### config.mk
export PLATFORM = ihp-sg13g2
export DESIGN_NAME = trig_sequencer
export DESIGN_NICKNAME = d
export VERILOG_FILES = /design/src/rtl/trig_sequencer.sv
export SDC_FILE = /design/constraint.sdc
export NUM_CORES = 1
export LEC_CHECK = 0
export BUFFER_PORTS_ARGS = -buffer_cell sg13g2_buf_2
export CAP_MARGIN = 10
export CORE_UTILIZATION = 30
export CTS_BUF_LIST = sg13g2_buf_16
export DETAILED_ROUTE_END_ITERATION = 16
export GPL_TIMING_DRIVEN = 0
export PLACE_DENSITY = 0.43
export SLEW_MARGIN = 20
export SYNTH_ARGS = -nofsm -noshare
export SYNTH_HDL_FRONTEND = slang
export SYNTH_SLANG_ARGS = --single-unit
### constraint.sdc
create_clock -name clk -period 5.9 [get_ports clk]
set_input_delay 0.295 -clock clk [delete_from_list [all_inputs] [get_ports clk]]
set_output_delay 0.295 -clock clk [all_outputs]
set_load 0.01 [all_outputs]
### src/rtl/trig_sequencer.sv
`default_nettype none
// +-----------------------------------------------------------------------------+
// | trig_sequencer : steps a 4-entry table of trigger settings into a generator |
// | Rev 1.0                                                                     |
// +-----------------------------------------------------------------------------+
module trig_sequencer (
  input  logic        clk,
  input  logic        rst,
  input  logic        cfg_we,
  input  logic [1:0]  cfg_addr,
  input  logic [2:0]  cfg_ptn,
  input  logic [11:0] cfg_gap,
  input  logic [15:0] cfg_ntrig,
  input  logic        start,
  input  logic        abort,
  input  logic        loop,
  output logic        fac_rst,
  output logic        fac_ena,
  output logic [2:0]  fac_trig_ptn,
  output logic [11:0] fac_gap,
  output logic [15:0] fac_ntrig,
  output logic        busy,
  output logic [1:0]  cur_entry,
  output logic        seq_done,
  output logic        cfg_err
);

  typedef enum logic [2:0] {
    ST_IDLE = 3'd0,
    ST_SEL  = 3'd1,
    ST_LOAD = 3'd2,
    ST_RUN  = 3'd3,
    ST_FIN  = 3'd4
  } state_t;

  state_t      state_q, state_d;
  logic [1:0]  ptr_q, ptr_d;
  logic        hit_q, hit_d;
  logic [12:0] frm_q, frm_d;
  logic [15:0] tcnt_q, tcnt_d;

  logic [2:0]  tbl_ptn_q   [4];
  logic [2:0]  tbl_ptn_d   [4];
  logic [11:0] tbl_gap_q   [4];
  logic [11:0] tbl_gap_d   [4];
  logic [15:0] tbl_ntrig_q [4];
  logic [15:0] tbl_ntrig_d [4];

  logic        fac_rst_q, fac_rst_d;
  logic        fac_ena_q, fac_ena_d;
  logic [2:0]  fac_ptn_q, fac_ptn_d;
  logic [11:0] fac_gap_q, fac_gap_d;
  logic [15:0] fac_ntrig_q, fac_ntrig_d;
  logic        busy_q, busy_d;
  logic [1:0]  cur_entry_q, cur_entry_d;
  logic        seq_done_q, seq_done_d;
  logic        cfg_err_q, cfg_err_d;

  state_t      w_adv_state;
  logic [12:0] w_frm_last;
  logic [15:0] w_tcnt_last;

  // Successor of the current pointer; a pass that found nothing never loops.
  always_comb begin
    w_adv_state = ST_SEL;
    if (ptr_q == 2'd3 && !(loop && hit_q)) begin
      w_adv_state = ST_FIN;
    end
    w_frm_last  = {1'b0, fac_gap_q} + 13'd3;
    w_tcnt_last = fac_ntrig_q - 16'd1;
  end

  always_comb begin
    state_d     = state_q;
    ptr_d       = ptr_q;
    hit_d       = hit_q;
    frm_d       = frm_q;
    tcnt_d      = tcnt_q;
    tbl_ptn_d   = tbl_ptn_q;
    tbl_gap_d   = tbl_gap_q;
    tbl_ntrig_d = tbl_ntrig_q;
    fac_ptn_d   = fac_ptn_q;
    fac_gap_d   = fac_gap_q;
    fac_ntrig_d = fac_ntrig_q;
    cur_entry_d = cur_entry_q;
    cfg_err_d   = 1'b0;

    if (cfg_we) begin
      if (state_q == ST_IDLE) begin
        tbl_ptn_d[cfg_addr]   = cfg_ptn;
        tbl_gap_d[cfg_addr]   = cfg_gap;
        tbl_ntrig_d[cfg_addr] = cfg_ntrig;
      end else begin
        cfg_err_d = 1'b1;
      end
    end

    if (abort && state_q != ST_IDLE) begin
      state_d = ST_FIN;
    end else begin
      case (state_q)
        ST_IDLE: begin
          if (start && !abort) begin
            state_d = ST_SEL;
            ptr_d   = 2'd0;
            hit_d   = 1'b0;
          end
        end
        ST_SEL: begin
          if (tbl_ntrig_q[ptr_q] == 16'd0) begin
            state_d = w_adv_state;
            ptr_d   = ptr_q + 2'd1;
          end else begin
            state_d     = ST_LOAD;
            hit_d       = 1'b1;
            cur_entry_d = ptr_q;
            fac_ptn_d   = tbl_ptn_q[ptr_q];
            fac_gap_d   = (tbl_gap_q[ptr_q] == 12'd0) ? 12'd1 : tbl_gap_q[ptr_q];
            fac_ntrig_d = tbl_ntrig_q[ptr_q];
          end
        end
        ST_LOAD: begin
          state_d = ST_RUN;
          frm_d   = 13'd0;
          tcnt_d  = 16'd0;
        end
        ST_RUN: begin
          // One frame is G+4 cycles; ntrig frames make up the whole run.
          if (frm_q == w_frm_last) begin
            frm_d = 13'd0;
            if (tcnt_q == w_tcnt_last) begin
              state_d = w_adv_state;
              ptr_d   = ptr_q + 2'd1;
            end else begin
              tcnt_d = tcnt_q + 16'd1;
            end
          end else begin
            frm_d = frm_q + 13'd1;
          end
        end
        ST_FIN:  state_d = ST_IDLE;
        default: state_d = ST_IDLE;
      endcase
    end

    fac_rst_d  = (state_d == ST_LOAD);
    fac_ena_d  = (state_d == ST_RUN);
    seq_done_d = (state_d == ST_FIN);
    busy_d     = (state_d != ST_IDLE);
  end

  always_ff @(posedge clk) begin
    if (rst) begin
      state_q     <= ST_IDLE;
      ptr_q       <= 2'd0;
      hit_q       <= 1'b0;
      frm_q       <= 13'd0;
      tcnt_q      <= 16'd0;
      tbl_ptn_q   <= '{default: 3'd0};
      tbl_gap_q   <= '{default: 12'd0};
      tbl_ntrig_q <= '{default: 16'd0};
      fac_rst_q   <= 1'b1;
      fac_ena_q   <= 1'b0;
      fac_ptn_q   <= 3'd0;
      fac_gap_q   <= 12'd0;
      fac_ntrig_q <= 16'd0;
      busy_q      <= 1'b0;
      cur_entry_q <= 2'd0;
      seq_done_q  <= 1'b0;
      cfg_err_q   <= 1'b0;
    end else begin
      state_q     <= state_d;
      ptr_q       <= ptr_d;
      hit_q       <= hit_d;
      frm_q       <= frm_d;
      tcnt_q      <= tcnt_d;
      tbl_ptn_q   <= tbl_ptn_d;
      tbl_gap_q   <= tbl_gap_d;
      tbl_ntrig_q <= tbl_ntrig_d;
      fac_rst_q   <= fac_rst_d;
      fac_ena_q   <= fac_ena_d;
      fac_ptn_q   <= fac_ptn_d;
      fac_gap_q   <= fac_gap_d;
      fac_ntrig_q <= fac_ntrig_d;
      busy_q      <= busy_d;
      cur_entry_q <= cur_entry_d;
      seq_done_q  <= seq_done_d;
      cfg_err_q   <= cfg_err_d;
    end
  end

  assign fac_rst      = fac_rst_q;
  assign fac_ena      = fac_ena_q;
  assign fac_trig_ptn = fac_ptn_q;
  assign fac_gap      = fac_gap_q;
  assign fac_ntrig    = fac_ntrig_q;
  assign busy         = busy_q;
  assign cur_entry    = cur_entry_q;
  assign seq_done     = seq_done_q;
  assign cfg_err      = cfg_err_q;

endmodule
`default_nettype wire

## Yosys cells after proc, flatten, opt, wreduce, memory -nomap -nowiden

Index checks and enable logic that the tools add are counted.
W data, S select, Z words.

| storage, ports and cells | value |
|---|---|
| output and inout bits | 38 |
| bits of input ports | 39 |
| register bits after elaboration | 197 |

| operators by class | value |
|---|---|
| mux-type cells | 40 |
| add/sub/neg operators | 5 |
| $lt $le $gt $ge | 3 |
| reduce and logical (&&, ||, !) cells | 22 |
| eq/ne operators | 15 |
| bitwise gates (word level) | 5 |

Operators by type and width:

| operator | number |
|---|---|
| $mux W16 | 5 |
| $bwmux W64 | 1 |
| $bwmux W48 | 1 |
| $mux W12 | 4 |
| $bmux W16 S2 | 1 |
| $demux W16 S2 | 1 |
| $pmux W16 S2 | 1 |
| $mux W3 | 9 |
| $pmux W13 S2 | 1 |
| $bmux W12 S2 | 1 |
| $demux W12 S2 | 1 |
| $add A16 B1 Y16 const B | 1 |
| $eq A16 B16 Y1 | 1 |
| $logic_not A16 Y1 | 1 |
| $sub A16 B1 Y16 const B | 1 |
| $add A12 B2 Y13 const B | 1 |
| $add A13 B1 Y13 const B | 1 |
| $eq A13 B13 Y1 | 1 |
| $mux W13 | 1 |
| $bwmux W12 | 1 |
| $eq A3 B2 Y1 const B | 4 |
| $logic_not A12 Y1 | 1 |
| $pmux W3 S4 | 1 |
| $ne A2 B2 Y1 const B | 5 |
| 25 further kinds | 44 |

## Depth between registers and ports, before layout

Gate-level depths: netlist of the first run.

| logic depth | value |
|---|---|
| depth after elaboration | 9 |
| depth in mapped cells | 13 |
| gate-level depth less buffers | 9 |

## Worst setup path after synthesis of the first run

No wires, ideal clock.

| path | value |
|---|---|
| kind | flip-flop to flip-flop |
| from | register fac_ntrig_q[0] (netlist: fac_ntrig[0]) |
| to | register tcnt_q[7] |
| buffers on the path | 2 |
| arrival | 1,804 ps |
| slack | 3,969 ps |
| data required time | 5,774 ps |
| library setup time | 126 ps |
| cell stages (with the launch flop) | 12 |
| period minus slack after synthesis | 1,931 ps |
| cells stage by stage | dfrbpq_1 > buf_8 > nor4_2 > and4_1 > mux2_1 > a221oi_1 > nor2_1 > a21oi_2 > and3_1 > buf_4 > nand4_1 > a21oi_1 |

| on the way | value |
|---|---|
| word-level cells in the longest chain between the ends | 4 |

Ends and longest elaborated chain:

| item | RTL line | text |
|---|---|---|
| from (decl) | 53 | `logic [15:0] fac_ntrig_q, fac_ntrig_d;` |
| from (signal assigned) | 184 | `fac_ntrig_q <= fac_ntrig_d;` |
| $sub A16 B1 Y16 | 70 | `w_tcnt_last = fac_ntrig_q - 16'd1;` |
| $eq A16 B16 Y1 | 131 | `if (tcnt_q == w_tcnt_last) begin` |
| $ne A2 B2 Y1 (no source line) | -- |  |
| $reduce_and A4 Y1 (no source line) | -- |  |
| to (signal assigned) | 176 | `tcnt_q <= tcnt_d;` |
| to (decl) | 40 | `logic [15:0] tcnt_q, tcnt_d;` |

No other way between the ends.
A chain may end at the register's enable or synchronous reset.

## Final worst setup path of the first run

| path | value |
|---|---|
| from | register ptr_q[1] |
| to | register fac_ntrig_q[10] (netlist: fac_ntrig[10]) |

| on the way | value |
|---|---|
| word-level cells in the longest chain between the ends | 7 |

Ends and longest elaborated chain:

| item | RTL line | text |
|---|---|---|
| from (decl) | 37 | `logic [1:0] ptr_q, ptr_d;` |
| from (signal assigned) | 173 | `ptr_q <= ptr_d;` |
| $not A2 Y3 (implied by the code) * | 110, 119 |  |
| $bmux W16 S2 * | 110, 119 |  |
| $mux W16 (implied by the code) * (2 in series) | 110, 119 |  |
| $logic_not A16 Y1 | 110 | `if (tbl_ntrig_q[ptr_q] == 16'd0) begin` |
| $not A1 Y1 (no source line) | -- |  |
| $reduce_and A3 Y1 (no source line) | -- |  |

Every way passes the cells marked *; elsewhere a longest branch is shown, timed or not. The select of a mux whose other input is x is not followed.

==> results of run 1 <==
[cells in the final DEF, fill, tap and decap left out, types with 2 or more instances in the layout]
cell type,synthesis,layout
nand3b_1,10,10
a22oi_1,8,8
buf_4,2,2
xnor2_1,18,18
or3_1,5,5
tiehi,1,196
a21oi_1,186,186
nor2_1,54,54
inv_1,25,29
a21o_1,2,2
and2_1,13,13
xor2_1,17,17
and3_1,10,10
or4_1,4,4
or2_1,10,10
dfrbpq_1,196,196
nand4_1,17,17
and4_1,7,7
a221oi_1,4,4
nand2b_1,10,10
o21ai_1,61,61
buf_2,8,80
mux2_1,4,4
nor4_2,2,2
nand2_1,303,303
nand3_1,13,13
buf_8,4,4
buf_16,0,49
nor3_1,18,18
mux4_1,31,31
nor2b_1,15,15
nor4_1,16,16
buf_1,87,155
[registers in the layout (all words and copies together) (netlist names)]
register,cells
cur_entry,2
hit_q,1
tbl_ntrig_q,64
busy,1
fac_ena,1
state_q,2
tbl_ptn_q,12
fac_gap,12
fac_rst,1
fac_trig_ptn,3
seq_done,1
tcnt_q,16
fac_ntrig,16
cfg_err,1
frm_q,13
tbl_gap_q,48
ptr_q,2
[metrics by stage]
| step | utilization, % | instances | cell area [µm²] | power (µW) |
|---|---|---|---|---|
| 2_1_floorplan | - | 1360 | 20400 | 2090 |
| 3_3_place_gp | 33.6 | 1432 | 21100 | 2200 |
| 3_5_place_dp | 34.4 | 1500 | 21500 | 2220 |
| 4_1_cts | 38.0 | 1553 | 23800 | 3940 |
| 5_1_grt | 38.0 | 1553 | 23800 | 4030 |
| 6_report | 38.0 | 1553 | 23800 | 3920 |
[cell type report]
type / count / share of cell area, %
Buffer: 101 / 3.48
Sequential cell: 196 / 40.4
Clock buffer: 49 / 9.34
Clock inverter: 4 / 0.0915
Inverter: 25 / 0.572
Multi-Input combinational cell: 842 / 35.4
Tie cell: 196 / 5.98
Timing Repair Buffer: 140 / 4.82
[how the worst min path moves through the flow]
stage | slack (ps) | cells after the start | endpoint
global placement | 290 | 2 | tbl_ntrig_q[6]$_SDFFE_PP0P_
floorplan | 280 | 2 | tbl_gap_q[24]$_SDFFE_PP0P_
detailed placement | 290 | 2 | tbl_ptn_q[5]$_SDFFE_PP0P_
finish | 200 | 3 | tbl_gap_q[7]$_SDFFE_PP0P_
CTS | 150 | 3 | tbl_gap_q[7]$_SDFFE_PP0P_
global route | 170 | 3 | tbl_gap_q[35]$_SDFFE_PP0P_
[kinds of logic (layout without fill, tap and decap cells)]
| logic type | count (synthesis) | after routing |
|---|---|---|
| AOI/OAI and AO/OA | 262 | 262 |
| xor gates and xnor gates | 35 | 35 |
| buffers and inverters | 126 | 319 |
| DFF | 196 | 196 |
| muxes | 35 | 35 |
| other | 1 | 196 |
| and+or+nand+nor | 510 | 510 |
[where the power goes]
group	switching (µW)	total, µW	internal [µW]
Sequential	19.3	1900	1880
Combinational	195	304	109
Clock	504	1710	1210
[per-layer routing]
layer | vias to the layer above | part of all wire (%)
Metal5 | - | 0
Metal4 | 0 | 2.1
Metal3 | 80 | 46
Metal2 | 4210 | 52
Metal1 | 4749 | -
[worst register-to-register path: cells and delay by family, from the launching register on]
kind                   cells  stage delay [ps]
AO/OA/AOI/OAI              2              190
multiplexers               1              370
flip-flops                 1              170
AND/OR/NAND/NOR            3              630
buffers and inverters      8             1780
==> flow_summary.toml, run 1 <==
[status]
status = "finished with violations"
violations = "max-fanout violations"

[sta]
fmaxAchievable_ghz = 0.306
fin_crit_sh_pct = 55.5
finalHoldViolations = 0
drv_fanout = 1
maxSlewHeadroom_pct = 75.6
post-route-min-period_ps = 3270
fin_skew_ps = 4.76
holdWs_ps = 196
worst_pin_slew_ps = 613
grt_setup_unrepaired = "false"
finalSetupTns_ps = 0
setup_viol = 0
timing.final.ws_setup_ps = 2630
maxSlewViolCount = 0

[floorplan]
die_h_um = 287
die_area_um2 = 82100
nWellTaps = 0
io_pins = 77
dieWidth_um = 287
num_rows = 66
start_util_pct = 30.3
core_um2 = 62600

[clock_network]
root_buffer = "buf_16"
htreeDepth = 5
ctsResizeCount = 0
path_clk_slew_ps = 20
cts_setup_buffers = 0
clkLatencyLatePin_ps = 290
cts_buffers = 49
max-clock-path-buffers = 3
cts_num_sinks = 196
ctsHoldBuffers = 0
cts_tree = "done"

[setup_path]
crit_fanout = 8
worstPathArrival_ps = 3430
timing.rr.end = "fac_ntrig[10]$_SDFFE_PP0P_"
cp.required_ps = 6060
endpoint = "fac_ntrig[10]$_SDFFE_PP0P_"
rr_startpoint = "ptr_q[1]$_SDFFE_PP0P_"
max_stage_delay_ps = 390
startpoint_type = "register"
startpoint = "ptr_q[1]$_SDFFE_PP0P_"
path_common_cell = "buf_1"
rr_worst_depth = 14
ff2ff_setup_slack_ps = 2630
endpoint_kind = "register"
path_buf_inv = 8
path_delay_family = "buffers and inverters"
cp_slowest_cell = "buf_1"
crit_chain = "buf_2, buf_1, buf_2, buf_1, mux4_1, nor4_1, nand4_1, nand2_1, buf_2, buf_1, buf_1, buf_1, o21ai_1, a21oi_1"
crit_type = "reg2reg"
cp.depth = 14

[grt]
grt_overflow_total = 0
grt_pass1_vias = 9230
grt_max_degree = 17
grt_pass1_wl_um = 70500
track_usage_pct = 7.77
gr-usage-metal3_pct = 12.9
grtUsagemetal4_pct = 0.105
grt.metal2_usage_pct = 18.6
antenna_found_initial = 0
top_usage_layer = "Metal2"

[logic_synthesis]
syn_area_um2 = 19000
synth_area_leaders = "dfrbpq_1 51%, nand2_1 12%, a21oi_1 8.9%"
synth-compound-area-share_pct = 12.8
yosys.area_share.simple_pct = 22.3
syn-instance-count = 1165
synth_comb_area_leader = "simple AND/OR/NAND/NOR gates"
synthTopCellsByCount = "303 x nand2_1, 196 x dfrbpq_1, 186 x a21oi_1"
ys.flop_type = "dfrbpq_1"
synth_xor_area_share_pct = 2.68
synth.distinct_cells = 36
syn_avg_cell_area_um2 = 16.3
synth_most_common_cell = "nand2_1"
yosysSeqAreaShare_pct = 50.6
yosysTopAreaCell = "dfrbpq_1"
synth_seq_cells = 196
synth_top_area_share_pct = 50.6
synthMuxAreaShare_pct = 6.60
yosysWarnings = 1

[power]
peakVddDrop_mv = 4.93
power_density_nw_per_um2 = 165
leakage_uw = 2.53

[finish]
areaGrowthSynthToFinish_pct = 25.3
multi_input_area_um2 = 8410
drive_above_1_share_pct = 9.08
fillers = 4024
seqCellArea_um2 = 9600
antenna_cells = 0
fin_nets = 1590

[min_path]
min_from = "cfg_gap[7]"
min_path_type = "in2reg"

[routing]
totalWireLength_um = 48400
vias_per_cell = 5.82
wl_metal4_um = 1020
drt-metal2-wl_um = 25200
drt_iter0_drc = 447
drc = 0
route.detailed.wl_per_inst_um = 31.2
firstDrtPassIters = 4
ant_nets = 0
vias = 9039
route.metal3.wl_um = 22200

[placement]
place_ws_ps = 2640
portBuffers = 72
gp_congestion = 0.461
dpl.hpwl_um = 37800

[run]
cap_violations = 0
No activity file was read; power rests on OpenSTA's default activity.
==> inputs of run 2 (changes only) <==
==> constraint.sdc (replaced) <==
create_clock -name clk -period 3.3 [get_ports clk]
set_input_delay 0.165 -clock clk [delete_from_list [all_inputs] [get_ports clk]]
set_output_delay 0.165 -clock clk [all_outputs]
set_load 0.01 [all_outputs]
==> flow_summary.toml, run 2 (synthesis results as in run 1) <==
[sta]
finalHoldViolations = 0
holdWs_ps = 66.2
maxSlewHeadroom_pct = 75.5
post-route-min-period_ps = 3050
grt_setup_unrepaired = "false"
fin_crit_sh_pct = 92.3
worst_pin_slew_ps = 615
fin_skew_ps = 5.05
maxSlewViolCount = 0
drv_fanout = 1
setup_viol = 0
fmaxAchievable_ghz = 0.328
finalSetupTns_ps = 0

[placement]
portBuffers = 72
placement.cell_area_um2 = 21500
dpl.hpwl_um = 37800
gp_congestion = 0.461

[routing]
vias = 9020
drt_iter0_drc = 445
route.detailed.wl_per_inst_um = 31.1
totalWireLength_um = 48300
firstDrtPassIters = 4
drc = 0
ant_nets = 0
vias_per_cell = 5.81

[setup_path]
ff2ff_setup_slack_ps = 250
endpoint = "fac_ntrig[10]$_SDFFE_PP0P_"
endpoint_kind = "register"
rr_worst_depth = 14
timing.rr.end = "fac_ntrig[10]$_SDFFE_PP0P_"
cp.required_ps = 3460
rr_startpoint = "ptr_q[1]$_SDFFE_PP0P_"
crit_fanout = 8
startpoint_type = "register"
worstPathArrival_ps = 3210
crit_type = "reg2reg"
startpoint = "ptr_q[1]$_SDFFE_PP0P_"

[status]
status = "finished with violations"
violations = "max-fanout violations"

[grt]
grt_pass1_wl_um = 70500
grt_pass1_vias = 9230
antenna_found_initial = 0
grt_max_degree = 17
track_usage_pct = 7.77
grt_overflow_total = 0

[clock_network]
cts_tree = "done"
cts_num_sinks = 196
root_buffer = "buf_16"
max-clock-path-buffers = 3
cts_buffers = 49
clkLatencyLatePin_ps = 290
htreeDepth = 5
cts_setup_buffers = 0
path_clk_slew_ps = 20

[finish]
largest_register_ffs = 64
antenna_cells = 0
layout_common_cells = "303 x nand2_1, 196 x dfrbpq_1, 196 x tiehi"
regMostFlops = "tbl_ntrig_q"
drive_above_1_share_pct = 9.14
fin_nets = 1590
top_regs = "tbl_ntrig_q x64, tbl_gap_q x48"
layout_commonest_cell = "nand2_1"
final_area_um2 = 23800
areaGrowthSynthToFinish_pct = 25.3

[power]
peakVddDrop_mv = 8.81
power_density_nw_per_um2 = 294
leakage_uw = 2.53

[floorplan]
die_h_um = 287
dieWidth_um = 287
core_um2 = 62600
io_pins = 77
num_rows = 66
nWellTaps = 0
die_area_um2 = 82100
start_util_pct = 30.3

[run]
cap_violations = 0

[min_path]
min_path_type = "in2reg"
## run 2: cell types whose count changed in the layout (fill, tap and decap cells not counted)
cell / before / now
buf_1: 155 / 154
buf_2: 80 / 81
## run 2: repair_timing
item / CTS / global route
resized for setup: 0 / 1
endpoints found under the setup margin: 0 / 21
hold buffers: 0 / 0
## run 2: critical path: stages (launching register included)
cell,delay (ps)
dfrbpq_1,170
buf_2,90
buf_2,230
buf_2,180
buf_1,370
mux4_1,360
nor4_1,170
nand4_1,310
nand2_1,130
buf_2,120
buf_1,200
buf_1,170
buf_1,200
o21ai_1,110
a21oi_1,90
## run 2: routing by layer
metal | routed length [µm] | GRT usage (%) | vias up | part of all wire [%]
Metal1 | - | - | 4748 | -
Metal4 | 957 | 0.105 | 0 | 2.0
Metal3 | 22100 | 12.9 | 86 | 46
Metal2 | 25300 | 18.6 | 4186 | 52
Metal5 | 0 | 0 | - | 0
## run 2: area by class of cell
class / count / area [µm²]
buffer: 101 / 827
multi-input combinational: 842 / 8410
inverter: 25 / 136
tie: 196 / 1420
fill: 4023 / 38800
timing repair buffer: 140 / 1150
sequential: 196 / 9600
clock inverter: 4 / 21.8
clock buffer: 49 / 2220
## run 2: worst min-delay path by stage
stage | startpoint | cells past startpoint | slack, ps | endpoint
4_1_cts | cfg_gap[7] | 3 | 20 | tbl_gap_q[7]$_SDFFE_PP0P_
6_report | cfg_gap[7] | 3 | 70 | tbl_gap_q[7]$_SDFFE_PP0P_
2_1_floorplan | cfg_we | 2 | 250 | cfg_err$_SDFF_PP0_
5_1_grt | cfg_gap[11] | 3 | 40 | tbl_gap_q[35]$_SDFFE_PP0P_
3_3_place_gp | tbl_ntrig_q[6]$_SDFFE_PP0P_ | 2 | 290 | tbl_ntrig_q[6]$_SDFFE_PP0P_
3_5_place_dp | tbl_ptn_q[5]$_SDFFE_PP0P_ | 2 | 290 | tbl_ptn_q[5]$_SDFFE_PP0P_
## run 2: stage by stage
stage	setup slack (ps)	std cells	util (%)	total power, µW
2_1_floorplan	1370	1360	-	3740
3_3_place_gp	770	1432	33.6	3930
3_5_place_dp	40.4	1500	34.4	3970
4_1_cts	19.3	1553	38.0	7040
5_1_grt	9.91	1553	38.0	7200
6_report	253	1553	38.0	7000
## run 2: report_power, final
group / internal [µW] / switching (µW)
logic: 195 / 349
clock network: 2160 / 898
registers: 3360 / 34.7
